[config.mk]
export PLATFORM = asap7
export DESIGN_NAME = tick_scheduler
export DESIGN_NICKNAME = d
export VERILOG_FILES = /design/src/rtl/tick_scheduler.sv
export SDC_FILE = /design/constraint.sdc
export NUM_CORES = 1
export LEC_CHECK = 0
export BUFFER_PORTS_ARGS = -buffer_cell BUFx2_ASAP7_75t_R
export CAP_MARGIN = 20
export CORE_ASPECT_RATIO = 0.6
export CORE_MARGIN = 2
export CORE_UTILIZATION = 60
export CORNER = TC
export CTS_CLUSTER_SIZE = 12
export DETAILED_ROUTE_END_ITERATION = 16
export GPL_TIMING_DRIVEN = 0
export PLACE_DENSITY = 0.83
export SKIP_CTS_REPAIR_TIMING = 1
export SLEW_MARGIN = 40
export SYNTH_ARGS = -nofsm -noshare
export SYNTH_HDL_FRONTEND = slang
export SYNTH_SLANG_ARGS = --single-unit
[constraint.sdc]
# times in ps, capacitances in fF
create_clock -name clk_50MHz -period 450 [get_ports clk_50MHz]
set_input_delay 90 -clock clk_50MHz [delete_from_list [all_inputs] [get_ports clk_50MHz]]
set_output_delay 90 -clock clk_50MHz [all_outputs]
set_load 0.5 [all_outputs]
[src/rtl/tick_scheduler.sv]
// Shared timebase: one free-running prescaler produces base_tick, which NUM_CH
// channels divide down by their own programmable periods into one-cycle strobes.
module tick_scheduler #(
  parameter int PRESCALE = 5000,
  parameter int NUM_CH   = 4,
  parameter int PER_W    = 16
) (
  input  logic                      clk_50MHz,
  input  logic                      rst,
  input  logic                      cfg_valid,
  output logic                      cfg_ready,
  input  logic [$clog2(NUM_CH)-1:0] cfg_ch,
  input  logic [PER_W-1:0]          cfg_period,
  input  logic                      cfg_enable,
  output logic                      base_tick,
  output logic [NUM_CH-1:0]         ch_tick,
  output logic [NUM_CH-1:0]         ch_active
);

  localparam int                PRE_W    = $clog2(PRESCALE);
  localparam int                CH_W     = $clog2(NUM_CH);
  localparam logic [PRE_W-1:0]  PRE_LAST = PRE_W'(PRESCALE - 1);

  logic [PRE_W-1:0]  r_pre_cnt;
  logic              r_base_tick;
  logic              r_cfg_ready;
  logic [NUM_CH-1:0] r_ch_tick;
  logic [NUM_CH-1:0] r_ch_active;
  logic [PER_W-1:0]  r_period [NUM_CH];
  logic [PER_W-1:0]  r_ch_cnt [NUM_CH];

  logic              w_accept;
  logic [NUM_CH-1:0] w_sel;
  logic              w_wr_active;
  logic [PER_W-1:0]  w_wr_cnt;

  assign w_accept    = cfg_valid && r_cfg_ready;
  assign w_wr_active = cfg_enable && (cfg_period != '0);
  assign w_wr_cnt    = (cfg_period == '0) ? '0 : cfg_period - 1'b1;

  // An out-of-range cfg_ch matches no channel, so the write completes with no effect.
  always_comb begin
    w_sel = '0;
    for (int unsigned i = 0; i < NUM_CH; i++) begin
      if (w_accept && (cfg_ch == CH_W'(i))) begin
        w_sel[i] = 1'b1;
      end
    end
  end

  always_ff @(posedge clk_50MHz) begin
    if (rst) begin
      r_pre_cnt   <= '0;
      r_base_tick <= 1'b0;
    end else begin
      r_base_tick <= (r_pre_cnt == PRE_LAST);
      r_pre_cnt   <= (r_pre_cnt == PRE_LAST) ? '0 : r_pre_cnt + 1'b1;
    end
  end

  always_ff @(posedge clk_50MHz) begin
    if (rst) begin
      r_cfg_ready <= 1'b0;
      r_ch_tick   <= '0;
      r_ch_active <= '0;
      for (int unsigned i = 0; i < NUM_CH; i++) begin
        r_period[i] <= '0;
        r_ch_cnt[i] <= '0;
      end
    end else begin
      r_cfg_ready <= !w_accept;
      for (int unsigned i = 0; i < NUM_CH; i++) begin
        r_ch_tick[i] <= 1'b0;
        // A write takes priority and swallows a coincident base tick for its channel.
        if (w_sel[i]) begin
          r_period[i]    <= cfg_period;
          r_ch_active[i] <= w_wr_active;
          r_ch_cnt[i]    <= w_wr_cnt;
        end else if (r_base_tick && r_ch_active[i]) begin
          if (r_ch_cnt[i] == '0) begin
            r_ch_tick[i] <= 1'b1;
            r_ch_cnt[i]  <= r_period[i] - 1'b1;
          end else begin
            r_ch_cnt[i]  <= r_ch_cnt[i] - 1'b1;
          end
        end
      end
    end
  end

  assign cfg_ready = r_cfg_ready;
  assign base_tick = r_base_tick;
  assign ch_tick   = r_ch_tick;
  assign ch_active = r_ch_active;

endmodule
* Yosys cells after proc, flatten, opt, wreduce, memory -nomap -nowiden *
Memory sizes are Yosys's and may differ from the RTL's.
Index checks and enable logic that the tools add are counted.

cells by class
  $add $sub $neg = 10
  reductions and logical operators = 19
  bitwise gates (word level) = 16
  muxes and demuxes = 75
  eq/ne operators = 4

operator list
  kind                                                                   number
  16-bit 2-to-1 mux                                                      17
  16-bit by 1-bit subtractor with 16-bit output, second input constant   9
  16-bit logical NOT                                                     5
  1-bit 2-to-1 mux                                                       58
  1-bit bitwise OR                                                       16
  16-bit nonzero test                                                    1
  13-bit by 1-bit adder with 13-bit output, second input constant        1
  13-bit equality test, second input constant                            1
  1-bit logical AND                                                      10
  2-bit equality test, second input constant                             2
  2-bit by 1-bit equality test with 1-bit output, second input constant  1
  2-bit logical NOT                                                      1
  2-bit OR reduction                                                     1
  1-bit logical NOT                                                      1

word-level totals
  word-level logic and storage cells = 134
  output and inout port bits = 10
  memory bits (writable) = 128
  input bits = 22
  flip-flop bits (word level) = 23
  memories = 2

memory list
  name      depth  bits a word  read ports  clocked after Yosys merged registers in  wr ports  RTL line  source
  r_ch_cnt  4      16           4           0                                        4         30        logic [PER_W-1:0] r_ch_cnt [NUM_CH];
  r_period  4      16           4           0                                        4         29        logic [PER_W-1:0] r_period [NUM_CH];

* Longest topological paths before layout *
Gate-level depths: netlist of the first run.

  depth after elaboration = 9
  depth in mapped cells = 9
  gate-level depth less buffers = 6

* Worst setup path after synthesis of the first run *
No wires, ideal clock.

  path type = input port to flip-flop
  from = input cfg_period[7]
  to = memory r_ch_cnt[3][0]
  buffers on the path = 3
  arrival time = 341.4 ps
  slack = 101.8 ps
  data required time = 443.2 ps
  stages on the path = 8
  library setup time = 6.8 ps
  path through = BUFx4f -> OR5x1 -> BUFx3 -> OR4x2 -> BUFx6f -> AO32x1 -> OR3x1 -> OA211x2

RTL lines
  element      RTL line  source
  from (decl)  13        input logic [PER_W-1:0] cfg_period,
  to (decl)    30

==> results.sh, run 1 <==
export IMPL_yosys_area_top_type="DFFHQNx1"
export IMPL_r2r_cells=6
export IMPL_seqCellArea_um2=44.03
export IMPL_clkTransAtPathRegs_ps=19
export IMPL_dpl_cell_area_um2=138.3
export IMPL_cp_top_family="simple AND/OR/NAND/NOR gates"
export IMPL_cp_depth=6
export IMPL_finish_net_count=1104
export IMPL_r2r_slack_ps=112
export IMPL_switchingPower_uw=290.0
export IMPL_multi_input_area_um2=81.18
export IMPL_grt_usage=0.1028
export IMPL_cp_num_buf_inv=0
export IMPL_synth_most_common_cell="DFFHQNx1"
export IMPL_grt_max_degree=17
export IMPL_vias=10540
export IMPL_cts_tree="done"
export IMPL_relSlewSlack=0.7253
export IMPL_n_antenna_cell=0
export IMPL_wl_per_cell_um=2.695
export IMPL_rsz0062_at_grt="no"
export IMPL_ir_drop_v=0.002888
export IMPL_hold_depth=2
export IMPL_routed_wl_um=3175
export IMPL_timing_hold_ws_ps=27.46
export IMPL_vias_per_cell=8.944
export IMPL_synth_flop_cell="DFFHQNx1"
export IMPL_crit_top_cell="AND5x1"
export IMPL_worst_ep_required_time_ps=528
export IMPL_grt_busiest_layer="M2"
export IMPL_drc=0
export IMPL_path_cells="AND5x1 -> AND5x1 -> OR4x1 -> OR2x2 -> NAND2x1 -> AO222x2"
export IMPL_critical_path_max_stage_delay_ps=69
export IMPL_io_buffer_count=27
export IMPL_synth_net_count=1058
export IMPL_synth_common_cells="151 x DFFHQNx1, 90 x INVx1, 73 x AND3x1"
export IMPL_arrival_ps=416
export IMPL_drt_pass1_iterations=5
export IMPL_clock_sinks=151
export IMPL_power_mw=1.079
export IMPL_use_m3=0.1616
export IMPL_syn_to_final_growth_pct=7.753
export IMPL_slew_violations=0
export IMPL_gp_congestion=0.6225
export IMPL_cp_slowest_cell="DFFHQNx1"
export IMPL_synthAdderAreaFrac=0
export IMPL_synth_comb_area_leader="compound AO/OA/AOI/OAI gates"
export IMPL_root_buffer="BUFx4"
export IMPL_synthSimpleGateAreaFrac=0.2563
export IMPL_grt_overflow=0
export IMPL_finalCritPeriodShare=0.7515
export IMPL_synth_area_leaders="DFFHQNx1 33%, XNOR2x2 6.6%, AND3x1 4.8%"
export IMPL_insertion_delay_ps=88
export IMPL_h_tree_depth=4
export IMPL_syn_area_um2=133.9
export IMPL_dieArea_um2=362.6
export IMPL_grt_pass1_wl_um=4745
export IMPL_p_int_uw=788.7
export IMPL_grt_pass1_vias=8612
export IMPL_fin_util=0.6618
export IMPL_hold_path_class="primary input to register"
export IMPL_synth_seq_area_share=0.3289
export IMPL_ys_seq_elements=151
export IMPL_finClkSkew_ps=6.778
export IMPL_tns_ps=0
export IMPL_powerDensity_nw_per_um2=7478
export IMPL_startpoint_type="register"
export IMPL_io_pins=32
export IMPL_cts_buffer_depth=2
export IMPL_row_count=42
export IMPL_max_cap_viol_count=0
export IMPL_dr_wl_m3_um=1294
export IMPL_n_fill_cell=1069
export IMPL_synth_xor_area_frac=0.08145
export IMPL_power_frac_clock=0.393
export IMPL_globalRoutem2Util=0.2764
export IMPL_cp_end_kind="register"
export IMPL_swShare=0.2688
export IMPL_dpl_hpwl_um=2360
export IMPL_postSynthCellCount=1036
export IMPL_status="finished clean"
export IMPL_die_height_um=15.57
export IMPL_synth_compound_area_frac=0.2685
export IMPL_initial_core_util=0.6142
export IMPL_syn_avg_cell_area_um2=0.1292
export IMPL_yosys_warnings=1
export IMPL_drive_gt1_frac=0.3263
export IMPL_m2Wirelength_um=1229
export IMPL_hold_viol_final=0
export IMPL_share_comb_of_total_power=0.210
export IMPL_setup_violations=0
export IMPL_p_leak_nw=135.3
export IMPL_crit_fanout=8
export IMPL_synth_top_area_share=0.3289
export IMPL_final_area_um2=144.3
export IMPL_synth_distinct_cells=40
export IMPL_tightest_slew_ps=87.89
export IMPL_fp_dieW_um=23.29
export IMPL_max_freq_ghz=2.957
export IMPL_p_seq_frac=0.398
export IMPL_critPathKind="register to register"
export IMPL_synth_async_reset_ratio=0
export IMPL_m4_usage=0.05267
export IMPL_timing_final_crit_period_ps=338.2
export IMPL_wl_m4_um=598
export IMPL_core_um2=218.0
export IMPL_drt_iter0_markers=361
export IMPL_antenna_left=0
export IMPL_cts_buffers=17
## metal layers
layer	part of all wire	vias to the layer above
M7	0	-
M6	0.0016	0
M5	0.015	6
M4	0.19	66
M3	0.41	940
M2	0.39	5644
M1	-	3880
## final cells by class
cell class              count  share of cell area
clock buffers              25             0.03770
clock inverters             6            0.003638
flip-flops and latches    151              0.3052
inverters                  91             0.02769
multi-input cells         733              0.5627
well taps                  84             0.01698
repair buffers             27             0.01364
plain buffers              61             0.03244
## power by group through the flow
stage | Clock, mW | Combinational, mW | Sequential, mW
CTS | 0.423 | 0.224 | 0.429
floorplan | 0 | 0.192 | 0.440
finish | 0.424 | 0.226 | 0.429
global placement | 0 | 0.221 | 0.442
detailed placement | 0 | 0.223 | 0.442
global route | 0.436 | 0.234 | 0.429
## logic make-up after synthesis
family                    count (synthesis)
and+or+nand+nor                         359
xor gates and xnor gates                 68
buffers and inverters                   152
DFF                                     151
AOI/OAI and AO/OA                       306
## worst reg2reg max path: stages, from the launching register on
cell      delay (ps)
DFFHQNx1          69
AND5x1            64
AND5x1            62
OR4x1             51
OR2x2             35
NAND2x1            9
AO222x2           40
## registers in the layout, indices dropped and copies added (netlist names)
register,cells
ch_active,4
r_pre_cnt,13
ch_tick,4
cfg_ready,1
r_ch_cnt,64
base_tick,1
r_period,64
## placed cells by master, fill, tap and decap left out, drive strengths merged, types with 25 or more instances in the layout
cell / netlist / routed
AND4: 40 / 40
OA21: 28 / 28
BUF: 61 / 113
OA211: 44 / 44
AOI21: 29 / 29
XNOR2: 55 / 55
AO32: 36 / 36
OR3: 25 / 25
INV: 91 / 97
DFFHQN: 151 / 151
NAND2: 69 / 69
AND2: 56 / 56
AO21: 69 / 69
AO22: 34 / 34
OR2: 25 / 25
AND3: 73 / 73
## through the flow
step	cells	setup WS, ps
finish	1178	111.8
global route	1178	103.2
CTS	1178	115.6
detailed placement	1147	55.54
global placement	1147	55.93
floorplan	1036	101.8
## path summary, 6_finish.rpt
path	start	to
min	cfg_period[8]	r_period[0][8]
min reg2reg	r_ch_cnt[2][2]	r_ch_cnt[2][2]
max	r_ch_cnt[0][0]	r_ch_cnt[0][1]
max reg2reg	r_ch_cnt[0][0]	r_ch_cnt[0][1]
Note: power is estimated with default switching activity, not from simulation.
==> inputs of run 2 (changes only) <==
--- a/config.mk
+++ b/config.mk
@@ -5,6 +5,7 @@
 export SDC_FILE = /design/constraint.sdc
 export NUM_CORES = 1
 export LEC_CHECK = 0
+export ABC_AREA = 1
 export BUFFER_PORTS_ARGS = -buffer_cell BUFx2_ASAP7_75t_R
 export CAP_MARGIN = 20
 export CORE_ASPECT_RATIO = 0.6
@@ -14,7 +15,7 @@
 export CTS_CLUSTER_SIZE = 12
 export DETAILED_ROUTE_END_ITERATION = 16
 export GPL_TIMING_DRIVEN = 0
-export PLACE_DENSITY = 0.83
+export PLACE_DENSITY = 0.82
 export SKIP_CTS_REPAIR_TIMING = 1
 export SLEW_MARGIN = 40
 export SYNTH_ARGS = -nofsm -noshare
==> constraint.sdc (replaced) <==
# times in ps, capacitances in fF
create_clock -name clk_50MHz -period 345 [get_ports clk_50MHz]
set_input_delay 69 -clock clk_50MHz [delete_from_list [all_inputs] [get_ports clk_50MHz]]
set_output_delay 69 -clock clk_50MHz [all_outputs]
set_load 0.5 [all_outputs]
==> run 2 against run 1 <==
  * Worst setup slack got worse by 98 ps
  * Clock power increased by 22%
  * Total power increased by 22%
  * Synthesized area increased by 13%
  * Via count increased by 1.2%
==> results.sh, run 2 <==
export IMPL_status="finished clean"
export IMPL_io_pins=32
export IMPL_slew_violations=0
export IMPL_clkTransAtPathRegs_ps=17
export IMPL_grt_usage=0.09890
export IMPL_tightest_slew_ps=94.19
export IMPL_startpoint_type="register"
export IMPL_grt_max_degree=17
export IMPL_die_height_um=16.29
export IMPL_p_leak_nw=147.4
export IMPL_wl_per_cell_um=2.334
export IMPL_clock_sinks=151
export IMPL_synth_distinct_cells=36
export IMPL_antenna_left=0
export IMPL_r2r_slack_ps=13
export IMPL_dieArea_um2=398.9
export IMPL_vias=10660
export IMPL_grt_overflow=0
export IMPL_syn_to_final_growth_pct=6.610
export IMPL_synth_common_cells="169 x INVx1, 167 x NAND2x1, 151 x DFFHQNx1"
export IMPL_ys_seq_elements=151
export IMPL_cts_buffer_depth=2
export IMPL_gp_congestion=0.5979
export IMPL_finish_net_count=1302
export IMPL_drt_iter0_markers=208
export IMPL_largestRegisters="r_ch_cnt x64, r_period x64, r_pre_cnt x13"
export IMPL_final_cell_mix="169 x INVx1, 167 x NAND2x1, 151 x DFFHQNx1"
export IMPL_timing_hold_ws_ps=12.32
export IMPL_root_buffer="BUFx4"
export IMPL_place_inst=1348
export IMPL_synth_seq_area_share=0.2914
export IMPL_synth_async_reset_ratio=0
export IMPL_io_buffer_count=25
export IMPL_worst_ep_required_time_ps=416
export IMPL_insertion_delay_ps=89
export IMPL_h_tree_depth=4
export IMPL_timing_final_crit_period_ps=331.5
export IMPL_n_antenna_cell=0
export IMPL_final_common_cell="INVx1"
export IMPL_synth_flop_cell="DFFHQNx1"
export IMPL_hold_path_class="primary input to register"
export IMPL_yosys_area_top_type="DFFHQNx1"
export IMPL_synth_top_area_share=0.2914
export IMPL_postSynthCellCount=1235
export IMPL_cp_end_kind="register"
export IMPL_syn_avg_cell_area_um2=0.1223
export IMPL_hold_viol_final=0
export IMPL_fp_dieW_um=24.49
export IMPL_synth_net_count=1257
export IMPL_power_mw=1.313
export IMPL_ir_drop_v=0.002815
export IMPL_arrival_ps=403
export IMPL_critPathKind="register to register"
export IMPL_yosys_warnings=1
export IMPL_synth_area_leaders="DFFHQNx1 29%, NAND2x1 9.7%, OAI21x1 8.0%"
export IMPL_dpl_hpwl_um=2521
export IMPL_routed_wl_um=3221
export IMPL_tns_ps=0
export IMPL_drt_pass1_iterations=3
export IMPL_max_freq_ghz=3.016
export IMPL_finClkSkew_ps=6.786
export IMPL_powerDensity_nw_per_um2=8153
export IMPL_drc=0
export IMPL_layout_setup_ws_ps=13.48
export IMPL_relSlewSlack=0.7057
export IMPL_cp_slowest_cell="DFFHQNx1"
export IMPL_layoutNonFillerInstCount=1380
export IMPL_synth_most_common_cell="INVx1"
export IMPL_path_cells="INVx4 -> NAND3x1 -> OAI21x1 -> NOR2x1 -> INVx1 -> AOI21x1 -> NOR2x1 -> OA21x2 -> OAI22x1"
export IMPL_finalCritPeriodShare=0.9609
export IMPL_cts_buffers=17
export IMPL_initial_core_util=0.6230
export IMPL_setup_violations=0
export IMPL_preCtsSetupSlack_ps=-29.95
export IMPL_drive_gt1_frac=0.2098
export IMPL_crit_fanout=8
export IMPL_core_um2=242.5
export IMPL_grt_pass1_wl_um=4960
export IMPL_crit_top_cell="NOR2x1"
export IMPL_row_count=44
export IMPL_grt_pass1_vias=9318
export IMPL_max_cap_viol_count=0
export IMPL_vias_per_cell=7.728
export IMPL_critical_path_max_stage_delay_ps=61
export IMPL_cts_tree="done"
export IMPL_rsz0062_at_grt="no"
export IMPL_syn_area_um2=151.1
[run 2: changes by cell type after synthesis, moves of 35 or more]
cell | previous run | this run
AOI21x1 | 29 | 72
BUFx2 | 55 | 20
INVx1 | 90 | 169
NAND2x1 | 69 | 167
NOR2x1 | 23 | 110
OA211x2 | 44 | 0
OAI21x1 | 15 | 103
XNOR2x2 | 55 | 5
XOR2x2 | 13 | 62
[run 2: path summary, 6_finish.rpt]
check,start,to,depth (start not counted)
min reg2reg,r_ch_cnt[1][2],r_ch_cnt[1][2],1
max reg2reg,cfg_ready,r_ch_cnt[3][1],9
max,cfg_ready,r_ch_cnt[3][1],9
min,cfg_period[5],r_period[2][5],2
[run 2: cell families after synthesis]
group	synth area share
flops	0.2914
simple gates	0.3052
buf+inv	0.07566
compound gates	0.2565
xor+xnor	0.07113
[run 2: stage by stage]
step / instance area (um2) / utilization
detailed placement: 155.5 / 0.6411
floorplan: 151.1 / -
global route: 161.1 / 0.6642
finish: 161.1 / 0.6642
CTS: 161.0 / 0.6639
global placement: 155.5 / 0.6411
[run 2: per-layer routing]
layer | up-vias | GRT usage | wire length (um)
M6 | 0 | 0 | 0
M2 | 5782 | 0.2665 | 1328
M4 | 41 | 0.04214 | 532
M1 | 4162 | - | -
M7 | - | 0 | 0
M5 | 0 | 0.01314 | 32
M3 | 679 | 0.1629 | 1327
[run 2: final cells by class]
class	count	area [um2]
multi-input cells	865	95.62
fillers	1233	81.43
flip-flops and latches	151	44.03
inverters	180	8.106
clock buffers	28	5.278
plain buffers	39	3.324
well taps	88	2.566
repair buffers	26	1.895
clock inverters	3	0.2479
[run 2: power by group]
group	switching (mW)	internal, mW	total [mW]
sequential	0.0111	0.535	0.546
clock	0.204	0.315	0.518
combinational	0.151	0.0976	0.249
[run 2: worst max-delay path, delay by kind of cell, from the launching register on]
family | cells | cell delay [ps]
buffers and inverters | 2 | 60
AND/OR/NAND/NOR | 3 | 90
AO/OA/AOI/OAI | 4 | 97
flip-flops | 1 | 61
==> inputs of run 3 (changes only) <==
--- a/config.mk
+++ b/config.mk
@@ -10,12 +10,12 @@
 export CAP_MARGIN = 20
 export CORE_ASPECT_RATIO = 0.6
 export CORE_MARGIN = 2
-export CORE_UTILIZATION = 60
+export CORE_UTILIZATION = 50
 export CORNER = TC
 export CTS_CLUSTER_SIZE = 12
 export DETAILED_ROUTE_END_ITERATION = 16
 export GPL_TIMING_DRIVEN = 0
-export PLACE_DENSITY = 0.82
+export PLACE_DENSITY = 0.71
 export SKIP_CTS_REPAIR_TIMING = 1
 export SLEW_MARGIN = 40
 export SYNTH_ARGS = -nofsm -noshare
==> constraint.sdc (replaced) <==
# times in ps, capacitances in fF
create_clock -name clk_50MHz -period 370 [get_ports clk_50MHz]
set_input_delay 74 -clock clk_50MHz [delete_from_list [all_inputs] [get_ports clk_50MHz]]
set_output_delay 74 -clock clk_50MHz [all_outputs]
set_load 0.5 [all_outputs]
==> run 3 against run 2 <==
  * Sequential cell count unchanged
  * Cell area up 1.6%
  * Global-route usage is 1.2 points lower
  * Maximum frequency decreased by 1.4%
  * Clock skew is 3.3 ps higher
  * Sequential share of layout area decreased by 0.43 points
  * Register-to-register slack better by 20 ps
  * Die area grew 16%
  * Cell count is 0.65% higher
  * Non-clock buffer count shrank 1
  * Worst setup slack better by 20 ps
  * First-iteration DRC count fell by 26%
  * Critical path type unchanged
  * Critical endpoint unchanged
  * Largest cell class unchanged
==> results.sh, run 3 (synthesized netlist as in run 2, its figures left out) <==
export IMPL_powerDensity_nw_per_um2=8555
export IMPL_wl_per_cell_um=2.366
export IMPL_ir_drop_v=0.003379
export IMPL_hold_viol_final=0
export IMPL_finalCritPeriodShare=0.9089
export IMPL_drc=0
export IMPL_drt_pass1_iterations=4
export IMPL_drive_gt1_frac=0.2091
export IMPL_dieArea_um2=461.7
export IMPL_antenna_left=0
export IMPL_row_count=49
export IMPL_syn_to_final_growth_pct=8.309
export IMPL_grt_pass1_vias=9623
export IMPL_n_fill_cell=1520
export IMPL_r2r_cells=8
export IMPL_final_cell_mix="169 x INVx1, 167 x NAND2x1, 151 x DFFHQNx1"
export IMPL_tightest_slew_ps=90.24
export IMPL_core_um2=295.8
export IMPL_rsz0062_at_grt="no"
export IMPL_io_buffer_count=25
export IMPL_worst_ep_required_time_ps=440
export IMPL_slew_violations=0
export IMPL_fp_dieW_um=26.44
export IMPL_die_height_um=17.46
export IMPL_p_leak_nw=151.5
export IMPL_finish_net_count=1301
export IMPL_drt_iter0_markers=154
export IMPL_hold_depth=2
export IMPL_critPathKind="register to register"
export IMPL_hold_path_class="primary input to register"
export IMPL_gp_congestion=0.5755
export IMPL_vias_per_cell=7.690
export IMPL_dr_wl_m3_um=1357
export IMPL_routed_wl_um=3287
export IMPL_n_antenna_cell=0
export IMPL_tns_ps=0
export IMPL_clkTransAtPathRegs_ps=14
export IMPL_max_cap_viol_count=0
export IMPL_largestRegisters="r_ch_cnt x64, r_period x64, r_pre_cnt x13"
export IMPL_r2r_slack_ps=34
export IMPL_wl_m4_um=450
export IMPL_io_pins=32
export IMPL_h_tree_depth=4
export IMPL_grt_pass1_wl_um=5116
export IMPL_grt_overflow=0
export IMPL_grt_usage=0.08740
export IMPL_clock_sinks=151
export IMPL_max_freq_ghz=2.974
export IMPL_dpl_cell_area_um2=155.8
export IMPL_arrival_ps=406
export IMPL_status="finished clean"
export IMPL_finClkSkew_ps=10.07
export IMPL_initial_core_util=0.5108
export IMPL_grt_max_degree=17
export IMPL_timing_hold_ws_ps=9.886
export IMPL_relSlewSlack=0.7180
export IMPL_cts_tree="done"
export IMPL_setup_violations=0
export IMPL_crit_fanout=8
export IMPL_final_area_um2=163.6
export IMPL_m2Wirelength_um=1450
export IMPL_timing_final_crit_period_ps=336.3
export IMPL_vias=10680
export IMPL_cp_end_kind="register"
export IMPL_startpoint_type="register"
export IMPL_final_common_cell="INVx1"
export IMPL_root_buffer="BUFx8"
export IMPL_dpl_hpwl_um=2565
export IMPL_cts_buffer_depth=2
export IMPL_cts_buffers=17
export IMPL_insertion_delay_ps=82
run 3: changes by cell type in the layout (fill, tap and decap cells not counted), sizes merged:
cell,delta
BUF,-4
INV,+3
run 3: final cells by class:
| cell class | instances | area [um2] | share of cell area |
|---|---|---|---|
| Inverter | 180 | 8.106 | 0.04954 |
| Clock buffer | 25 | 7.334 | 0.04482 |
| Clock inverter | 6 | 0.5395 | 0.003297 |
| Buffer | 39 | 3.324 | 0.02032 |
| Multi-Input combinational cell | 865 | 95.62 | 0.5843 |
| Tap cell | 98 | 2.858 | 0.01746 |
| Timing Repair Buffer | 25 | 1.823 | 0.01114 |
| Sequential cell | 151 | 44.03 | 0.2691 |
run 3: report_power, final:
group | internal, mW | switching (mW) | total (mW)
Clock | 0.429 | 0.228 | 0.657
Sequential | 0.501 | 0.0102 | 0.511
Combinational | 0.0908 | 0.141 | 0.232
run 3: routing by layer:
layer	global-route usage	vias to the layer above
M2	0.2301	5872
M6	0	0
M3	0.1471	608
M7	0	-
M4	0.03849	39
M5	0.01278	2
M1	-	4161
run 3: metrics by stage:
stage / std cells / utilization / setup WS [ps] / power (mW)
after floorplan: 1235 / - / 59.12 / 0.7220
after global placement: 1358 / 0.5266 / -13.49 / 0.7539
after detailed placement: 1358 / 0.5266 / -13.93 / 0.7551
after CTS: 1389 / 0.5532 / 33.01 / 1.401
after global routing: 1389 / 0.5532 / 19.92 / 1.429
final: 1389 / 0.5532 / 33.72 / 1.400
run 3: path summary, 6_finish.rpt:
kind,from,to
min,cfg_valid,cfg_ready
min reg2reg,r_ch_cnt[1][2],r_ch_cnt[1][2]
max reg2reg,base_tick,r_ch_cnt[3][1]
max,base_tick,r_ch_cnt[3][1]
run 3: critical path, cell delays in order (launching register included):
cell	delay [ps]
DFFHQNx1	68
INVx1	36
NAND2x1	48
NOR2x1	48
INVx1	50
AOI21x1	20
NOR2x1	12
OA21x2	23
OAI22x1	11
